## src/rtl/dmem_arb_pkg.sv

```systemverilog
// Shared types and reset constants for the data-memory port arbiter.
package dmem_arb_pkg;

  typedef enum logic [1:0] {
    IDLE   = 2'd0,
    ACCESS = 2'd1,
    RESP   = 2'd2
  } arb_state_e;

  typedef enum logic {
    PORT_CORE = 1'b0,
    PORT_DBG  = 1'b1
  } arb_port_e;

  localparam arb_port_e GRANT_RST      = PORT_CORE;
  // Debug counts as last served so the core wins the first conflict.
  localparam arb_port_e LAST_GRANT_RST = PORT_DBG;

  function automatic arb_port_e other_port(input arb_port_e p);
    return (p == PORT_CORE) ? PORT_DBG : PORT_CORE;
  endfunction

endpackage

```

## src/rtl/sat_counter.sv

```systemverilog
// Saturating up-counter; holds at all-ones instead of wrapping.
module sat_counter #(
  parameter int unsigned CNT_W = 16
) (
  input  logic             i_clk,
  input  logic             i_rst_n,
  input  logic             i_inc,
  output logic [CNT_W-1:0] o_cnt
);

  always_ff @(posedge i_clk or negedge i_rst_n) begin
    if (!i_rst_n) begin
      o_cnt <= '0;
    end else if (i_inc && (o_cnt != {CNT_W{1'b1}})) begin
      o_cnt <= o_cnt + CNT_W'(1);
    end
  end

endmodule

```

## src/rtl/dmem_arbiter.sv

```systemverilog
// Round-robin arbiter sharing the single data-memory/IO port between the core
// load/store path and a debug/DMA master; one access in flight at a time.
module dmem_arbiter
  import dmem_arb_pkg::*;
#(
  parameter int unsigned ADDR_W = 32,
  parameter int unsigned DATA_W = 32,
  parameter int unsigned CNT_W  = 16
) (
  input  logic              i_clk,
  input  logic              i_rst_n,
  input  logic              i_c_req,
  input  logic              i_c_we,
  input  logic [ADDR_W-1:0] i_c_addr,
  input  logic [DATA_W-1:0] i_c_wdata,
  output logic [DATA_W-1:0] o_c_rdata,
  output logic              o_c_ack,
  output logic              o_c_stall,
  input  logic              i_d_req,
  input  logic              i_d_we,
  input  logic [ADDR_W-1:0] i_d_addr,
  input  logic [DATA_W-1:0] i_d_wdata,
  output logic [DATA_W-1:0] o_d_rdata,
  output logic              o_d_ack,
  output logic [ADDR_W-1:0] o_mem_addr,
  output logic [DATA_W-1:0] o_mem_wdata,
  output logic              o_mem_wren,
  output logic              o_mem_rden,
  input  logic [DATA_W-1:0] i_mem_rdata,
  output logic [CNT_W-1:0]  o_stall_cnt
);

  arb_state_e        state_q, state_d;
  arb_port_e         grant_q, grant_d;
  arb_port_e         last_grant_q, last_grant_d;
  arb_port_e         pick;
  logic              start;
  logic              pick_we;
  logic              rd_q, rd_d;
  logic              c_ack_d, d_ack_d;
  logic              wren_d, rden_d;
  logic [ADDR_W-1:0] addr_d;
  logic [DATA_W-1:0] wdata_d;

  // State, grant bookkeeping and all registered outputs.
  always_ff @(posedge i_clk or negedge i_rst_n) begin
    if (!i_rst_n) begin
      state_q      <= IDLE;
      grant_q      <= GRANT_RST;
      last_grant_q <= LAST_GRANT_RST;
      rd_q         <= 1'b0;
      o_c_ack      <= 1'b0;
      o_d_ack      <= 1'b0;
      o_mem_wren   <= 1'b0;
      o_mem_rden   <= 1'b0;
      o_mem_addr   <= '0;
      o_mem_wdata  <= '0;
    end else begin
      state_q      <= state_d;
      grant_q      <= grant_d;
      last_grant_q <= last_grant_d;
      rd_q         <= rd_d;
      o_c_ack      <= c_ack_d;
      o_d_ack      <= d_ack_d;
      o_mem_wren   <= wren_d;
      o_mem_rden   <= rden_d;
      o_mem_addr   <= addr_d;
      o_mem_wdata  <= wdata_d;
    end
  end

  // Next-state, arbitration and memory-side mux.
  always_comb begin
    state_d      = state_q;
    grant_d      = grant_q;
    last_grant_d = last_grant_q;
    rd_d         = rd_q;
    c_ack_d      = 1'b0;
    d_ack_d      = 1'b0;
    wren_d       = 1'b0;
    rden_d       = 1'b0;
    addr_d       = o_mem_addr;
    wdata_d      = o_mem_wdata;
    start        = 1'b0;
    pick         = grant_q;
    pick_we      = 1'b0;

    case (state_q)
      IDLE: begin
        if (i_c_req && i_d_req) begin
          start = 1'b1;
          pick  = other_port(last_grant_q);
        end else if (i_c_req) begin
          start = 1'b1;
          pick  = PORT_CORE;
        end else if (i_d_req) begin
          start = 1'b1;
          pick  = PORT_DBG;
        end
      end
      ACCESS: begin
        state_d      = RESP;
        last_grant_d = grant_q;
        c_ack_d      = (grant_q == PORT_CORE);
        d_ack_d      = (grant_q == PORT_DBG);
      end
      RESP: begin
        // The port being acked now is ignored; only the other one may chain.
        pick    = other_port(grant_q);
        start   = (grant_q == PORT_CORE) ? i_d_req : i_c_req;
        state_d = IDLE;
      end
      default: state_d = IDLE;
    endcase

    if (start) begin
      state_d = ACCESS;
      grant_d = pick;
      if (pick == PORT_CORE) begin
        addr_d  = i_c_addr;
        wdata_d = i_c_wdata;
        pick_we = i_c_we;
      end else begin
        addr_d  = i_d_addr;
        wdata_d = i_d_wdata;
        pick_we = i_d_we;
      end
      wren_d = pick_we;
      rden_d = !pick_we;
      rd_d   = !pick_we;
    end
  end

  assign o_c_rdata = (o_c_ack && rd_q) ? i_mem_rdata : '0;
  assign o_d_rdata = (o_d_ack && rd_q) ? i_mem_rdata : '0;
  assign o_c_stall = i_c_req & ~o_c_ack;

  sat_counter #(.CNT_W(CNT_W)) u_stall_cnt (
    .i_clk   (i_clk),
    .i_rst_n (i_rst_n),
    .i_inc   (o_c_stall),
    .o_cnt   (o_stall_cnt)
  );

endmodule

```

## config.mk

```make
export PLATFORM = ihp-sg13g2
export DESIGN_NAME = dmem_arbiter
export DESIGN_NICKNAME = d
export VERILOG_FILES = /design/src/rtl/dmem_arb_pkg.sv /design/src/rtl/sat_counter.sv /design/src/rtl/dmem_arbiter.sv
export SDC_FILE = /design/constraint.sdc
export NUM_CORES = 1
export LEC_CHECK = 0
export ABC_CLOCK_PERIOD_IN_PS = 1400
export BUFFER_PORTS_ARGS = -buffer_cell sg13g2_buf_2
export CAP_MARGIN = 5
export CORE_ASPECT_RATIO = 1.1
export CORE_MARGIN = 20
export CORE_UTILIZATION = 45
export CTS_CLUSTER_DIAMETER = 30
export CTS_CLUSTER_SIZE = 8
export DETAILED_ROUTE_END_ITERATION = 8
export GPL_ROUTABILITY_DRIVEN = 0
export PLACE_DENSITY_LB_ADDON = 0.12
export SLEW_MARGIN = 20
export SYNTH_ARGS = -nofsm -noshare
export SYNTH_HDL_FRONTEND = slang
export SYNTH_SLANG_ARGS = --single-unit
```

## constraint.sdc

```tcl
create_clock -name i_clk -period 1.4 [get_ports i_clk]
set_input_delay 0.28 -clock i_clk [delete_from_list [all_inputs] [get_ports i_clk]]
set_output_delay 0.28 -clock i_clk [all_outputs]
set_load 0.01 [all_outputs]
```

==> results.ini, run 1 <==
[critical_path]
setup.worst_path.end_class=flip-flop
path_max_fanout=8
timing.setup.critical_path_class=reg2reg
timing.critical_path.required_ps=1580
start_kind=flip-flop
arrival_time_of_the_worst_setup_path_ps=1500

[timing]
layout_skew_ps=2.64
setup_viol_count_final=0
number_of_max_fanout_violations_in_the_final_report=1
grt_setup_unrepaired=false
period_share_pct=94.8
final-hold-violation-count=0
worst_pin_slew_ps=255
slew-limit-headroom_pct=89.8
clock.fmax_ghz=0.753
post_layout_min_period_ps=1330
report.final.slew_viol_count=0
fin_worst_hold_slack_ps=237
setup-tns-final_ps=0

[detailed_routing]
vias=4086
route.metal3.wl_mm=11.0
total_drc_errors_in_the_routed_layout=0
antenna_viol_nets_final=0
drt_iter0_markers=182
detailedRoute.firstPassIterationCount=4
average_routed_wire_per_standard_cell_um=31.3
drt-vias-per-instance=5.38
routed_wl_mm=23.8
routed-wl-metal4_um=249
wl_metal2_mm=12.5

[global_routing]
first_global_vias=4285
gr-total-overflow=0
grt_max_degree=17
grt.total_usage_pct=10.1
grt_antenna_before_repair=0
wire_length_of_the_first_global_routing_pass_mm=33.9

[pwr]
p_leak_nw=474
power_density_nw_per_um2=1060
irDropWorstVdd_mv=18.5
portion_of_total_power_attributed_to_the_clock_network_pct=18.8
total_switching_power_w=0.00323
combinationalPowerShare_pct=39.9
power.total_w=0.0133
p_sw_share_pct=24.4
p_seq_share_pct=41.3
p_int_w=0.0100

[clocking]
tritoncts.num_buffers=17
ctsHtreeMaxLevel=4
cts.hold.buffers_added=0
clkSinkCount=89
clk-insertion-delay-late_ps=290
cts.path.max_buffers=2
tritoncts_clock_tree=built
clk_root_buffer_cell=sg13g2_buf_8
cts.reportedPaths.clkPinSlew_ps=30

[yosys]
synth.yosys.warnings=1
syn-num-nets=555
synth_cell_types=31
synth_flop_cell=sg13g2_dfrbpq_1
syn-cell-area_um2=8420
ys_top_cells_by_area=sg13g2_dfrbpq_1, sg13g2_mux2_1, sg13g2_and2_1
post_synth.cell_area_avg_um2=21.7
synth.ff_latch_count=89
ys_seq_area_share_pct=51.8
ys_top_cells_by_count=sg13g2_mux2_1, sg13g2_dfrbpq_1, sg13g2_and2_1
synth_area_leader_cell=sg13g2_dfrbpq_1
synth_top_area_share_pct=51.8
syn_inst=389
most_numerous_cell_in_the_yosys_netlist=sg13g2_mux2_1

[placed_design]
place_hpwl_mm=20.5
io_port_bufs=314

[floorplan]
core-area_um2=18200
chipWidth_um=170
starting_density_of_the_core_pct=46.3
n_taps=0
die_height_um=183
design.die.area_um2=31300
design.portCount=315
rows=37

[status]
violations=fanout limit
result_of_the_run=finished, violations left

[cells_and_area]
layout-area-overhead-vs-synth_pct=48.1
numnets_final=920
utilization_pct=68.5
layout.filler_cells=833
final_layout_size_suffix_gt1_share_pct=48.7
insertedDiodeCount=0

[flow_run]
maxCapViolations=0

[worst_hold_path]
min_path_type=in2async

[power by group through the flow]
stage / Sequential [W] / Combinational [W] / Clock [W]
4_1_cts: 0.00549 / 0.00526 / 0.00253
3_5_place_dp: 0.00551 / 0.00523 / 0
2_1_floorplan: 0.00564 / 0.00301 / 0
6_report: 0.00548 / 0.00530 / 0.00249
3_3_place_gp: 0.00549 / 0.00515 / 0
5_1_grt: 0.00559 / 0.00564 / 0.00264
[layout by cell type (no fill, tap or decap), types with 2 or more instances in the layout]
cell type / instances
sg13g2_buf_2: 326
sg13g2_mux2_1: 132
sg13g2_dfrbpq_1: 87
sg13g2_and2_1: 67
sg13g2_buf_1: 29
sg13g2_buf_16: 17
sg13g2_inv_1: 14
sg13g2_buf_8: 14
sg13g2_nand2_1: 7
sg13g2_nand3_1: 7
sg13g2_nor2_1: 7
sg13g2_o21ai_1: 6
sg13g2_xnor2_1: 6
sg13g2_nor3_1: 4
sg13g2_nand4_1: 4
sg13g2_buf_4: 4
sg13g2_nand2b_1: 3
sg13g2_a21oi_1: 3
sg13g2_xor2_1: 3
sg13g2_inv_2: 2
sg13g2_or2_1: 2
sg13g2_and3_1: 2
sg13g2_dfrbpq_2: 2
[repair_timing]
item                       4_1_cts  5_1_grt
resized for setup                0        9
hold endpoints to repair         0        0
setup buffers                    1        4
setup endpoints to repair       10       74
pin swaps                        1        1
[final cells by class]
| type | instances | area [um^2] | share of cell area (%) |
|---|---|---|---|
| Clock inverter | 7 | 38.1 | 0.306 |
| Multi-Input combinational cell | 264 | 3690 | 29.6 |
| Clock buffer | 17 | 749 | 6.01 |
| Sequential cell | 89 | 4360 | 35.0 |
| Timing Repair Buffer | 373 | 3580 | 28.7 |
| Inverter | 9 | 52.6 | 0.422 |
[per-layer routing]
layer	global-route usage, %	part of all wire (%)	up-vias
Metal1	-	-	2148
Metal2	25.5	53	1884
Metal3	15.9	46	54
Metal4	0	1.0	0
Metal5	0	0	-
[metrics by stage]
step	cells	worst slack (ps)	cell area [um^2]
2_1_floorplan	389	131	8420
3_3_place_gp	730	-15.7	11600
3_5_place_dp	730	-41.6	11600
4_1_cts	755	25.5	12400
5_1_grt	759	3.62	12500
6_report	759	72.8	12500
[registers in the layout, indices dropped and copies added, names as in the netlist, 2 cells and up]
signal	cells
state_q	2
o_mem_addr	32
u_stall_cnt.o_cnt	16
o_mem_wdata	32
[critical path, cell delays in order (launching register included)]
cell	delay, ps
sg13g2_dfrbpq_1	180
sg13g2_mux2_1	130
sg13g2_nor2_1	40
sg13g2_a221oi_1	170
sg13g2_buf_2	140
sg13g2_buf_8	90
sg13g2_buf_8	90
sg13g2_buf_1	100
sg13g2_mux2_1	170
sg13g2_mux2_1	110
[path summary, 6_finish.rpt]
| path | cells after the start | endpoint | from | slack (ps) |
|---|---|---|---|---|
| hold reg to reg | 1 | o_d_ack$_DFF_PN0_ | state_q[1]$_DFFE_PN0P_ | 290 |
| setup reg to reg | 9 | o_mem_addr[21]$_DFFE_PN0P_ | grant_q$_DFFE_PN0P_ | 70 |
| max in group asynchronous | 3 | o_mem_addr[29]$_DFFE_PN0P_ | i_rst_n | 760 |
| min in group i_clk | 3 | o_mem_rden$_DFF_PN0_ | i_d_we | 240 |
| setup / recovery | 9 | o_mem_addr[21]$_DFFE_PN0P_ | grant_q$_DFFE_PN0P_ | 70 |
| hold / removal | 1 | o_mem_addr[2]$_DFFE_PN0P_ | i_rst_n | 240 |
[cells by family (layout without fill, tap and decap cells)]
group	count (synthesis)	count (layout)	share of synthesized area (%)
buf+inv	36	406	4.46
compound gates	12	12	1.46
simple gates	110	110	12.1
mux	133	133	28.7
flops	89	89	51.8
xor+xnor	9	9	1.55
(Power assumes the default switching activity.)
==> inputs of run 2 (changes only) <==
CORE_ASPECT_RATIO = 0.7   (was 1.1)
==> run 2 against run 1 <==
  * The run still ends with fanout limit unresolved
  * Via count increased by 2.2%
  * Register-to-register slack about the same
  * Count of clock-buffer cells in the layout unchanged
  * Cell count increased by 1.1%
  * Clock skew increased by 2.3 ps
  * Core utilization increased by 0.95 points
==> results.ini, run 2 (synthesis gave the netlist of run 1 again) <==
[status]
result_of_the_run=finished, violations left
violations=fanout limit

[cells_and_area]
multi_input_comb_area_um2=3690
utilization_pct=69.5
top_regs=o_mem_addr (32), o_mem_wdata (32), u_stall_cnt.o_cnt (16)
layout-area-overhead-vs-synth_pct=47.6
most_frequent_cells_in_the_layout=sg13g2_buf_2, sg13g2_mux2_1, sg13g2_dfrbpq_1
insertedDiodeCount=0
most_frequent_standard_cell_in_the_layout_excluding_fill_and_tap_cells=sg13g2_buf_2
numnets_final=928
layout.filler_cells=805
final_layout_size_suffix_gt1_share_pct=48.0
instances_no_fill=767
seq_area_um2=4360

[worst_hold_path]
min_path_type=in2reg

[critical_path]
worstPathCellList=buf_1, nand3b_1, o21ai_1, a221oi_1, buf_1, buf_4, buf_8, mux2_1, mux2_1
timing.setup.critical_path_class=reg2reg
rrSetupSlack_ps=70
path_delay_family=buffers and inverters
path_max_fanout=8
arrival_time_of_the_worst_setup_path_ps=1500
timing.critical_path.required_ps=1580
setup.worst_path.end_class=flip-flop
cpPeakStageDelay_ps=200
critPathSlowestCell=sg13g2_dfrbpq_2
worst-path-buf-inv=4
start_kind=flip-flop

[detailed_routing]
wl_metal2_mm=12.3
drt-vias-per-instance=5.44
drt_iter0_markers=161
routed_wl_mm=24.0
route.metal3.wl_mm=11.4
detailedRoute.firstPassIterationCount=4
routed-wl-metal4_um=353
average_routed_wire_per_standard_cell_um=31.3
antenna_viol_nets_final=0
vias=4176
total_drc_errors_in_the_routed_layout=0
maxUsedRoutingLayer=Metal4

[floorplan]
chipWidth_um=204
design.die.area_um2=31400
die_height_um=154
core-area_um2=17900
starting_density_of_the_core_pct=47.1
n_taps=0
rows=29
design.portCount=315

[pwr]
p_leak_nw=456
power_density_nw_per_um2=1060
irDropWorstVdd_mv=13.2

[timing]
worst_pin_slew_ps=272
period_share_pct=94.7
final-hold-violation-count=0
report.final.slew_viol_count=0
minimum_setup_slack_in_the_final_design_ps=74.1
post_layout_min_period_ps=1330
slew-limit-headroom_pct=89.2
setup_viol_count_final=0
layout_skew_ps=4.97
number_of_max_fanout_violations_in_the_final_report=1
clock.fmax_ghz=0.754
grt_setup_unrepaired=false

[global_routing]
wire_length_of_the_first_global_routing_pass_mm=34.8
gr-total-overflow=0
grt_max_degree=17
grt.total_usage_pct=9.94
first_global_vias=4483
grt_antenna_before_repair=0

[clocking]
cts.path.max_buffers=2
cts.hold.buffers_added=0
clkSinkCount=89
clk_root_buffer_cell=sg13g2_buf_8
tritoncts.num_buffers=17
tritoncts_clock_tree=built
ctsHtreeMaxLevel=4
cts.reportedPaths.clkPinSlew_ps=30
clk-insertion-delay-late_ps=290

[flow_run]
maxCapViolations=0

[placed_design]
placed_cells=740
dp_slack_ps=-194
io_port_bufs=314
place_hpwl_mm=20.6

-- run 2: cell count changes in the layout (fill, tap and decap cells not counted) --
cell           change
sg13g2_buf_1      +10
sg13g2_buf_8       -5
sg13g2_buf_2       +1
sg13g2_buf_16      -1
sg13g2_buf_4       +3
-- run 2: layout make-up --
cell class              count  area share, %
repair buffers            381           28.5
inverters                   9          0.423
flip-flops and latches     89           35.1
multi-input cells         264           29.7
clock inverters             7          0.306
clock buffers              17           6.03
-- run 2: worst paths after layout --
kind / startpoint / end / cells after the start
worst min register to register: u_stall_cnt.o_cnt[3]$_DFFE_PN0P_ / u_stall_cnt.o_cnt[3]$_DFFE_PN0P_ / 1
max in group asynchronous: i_rst_n / o_mem_addr[16]$_DFFE_PN0P_ / 3
worst min-delay path: i_c_we / o_mem_rden$_DFF_PN0_ / 3
worst max-delay path: state_q[1]$_DFFE_PN0P_ / o_mem_addr[17]$_DFFE_PN0P_ / 9
min in group asynchronous: i_rst_n / o_mem_addr[6]$_DFFE_PN0P_ / 1
worst max register to register: state_q[1]$_DFFE_PN0P_ / o_mem_addr[17]$_DFFE_PN0P_ / 9
-- run 2: report_power, final --
| group | internal [W] | total [W] | switching, W |
|---|---|---|---|
| Sequential | 0.00506 | 0.00549 | 0.000426 |
| Clock | 0.00172 | 0.00251 | 0.000786 |
| Combinational | 0.00309 | 0.00515 | 0.00206 |
| Total | 0.00987 | 0.0132 | 0.00328 |
-- run 2: per-stage QoR --
step           TNS, ps  area [um^2]  total power [W]  hold WS (ps)
3_5_place_dp     -2300        11600           0.0105           284
5_1_grt              0        12400           0.0137           228
4_1_cts              0        12400           0.0131           228
6_report             0        12400           0.0132           245
2_1_floorplan        0         8420          0.00865           270
3_3_place_gp         0        11500           0.0104           277
-- run 2: tightest hold or removal path, cell delays in order --
cell and delay, ps:
sg13g2_buf_2 60, sg13g2_mux2_1 120, sg13g2_nor2_1 40
-- run 2: layer usage --
metal   track usage, %  vias to the layer above
Metal2            23.8                     1963
Metal3            16.8                       56
Metal4               0                        0
Metal5               0                        -
Metal1               -                     2157
-- run 2: what timing repair did --
action | CTS | global route
setup buffers | 2 | 1
pin swaps | 2 | 1
resized for setup | 6 | 12
endpoints found under the setup margin | 23 | 58
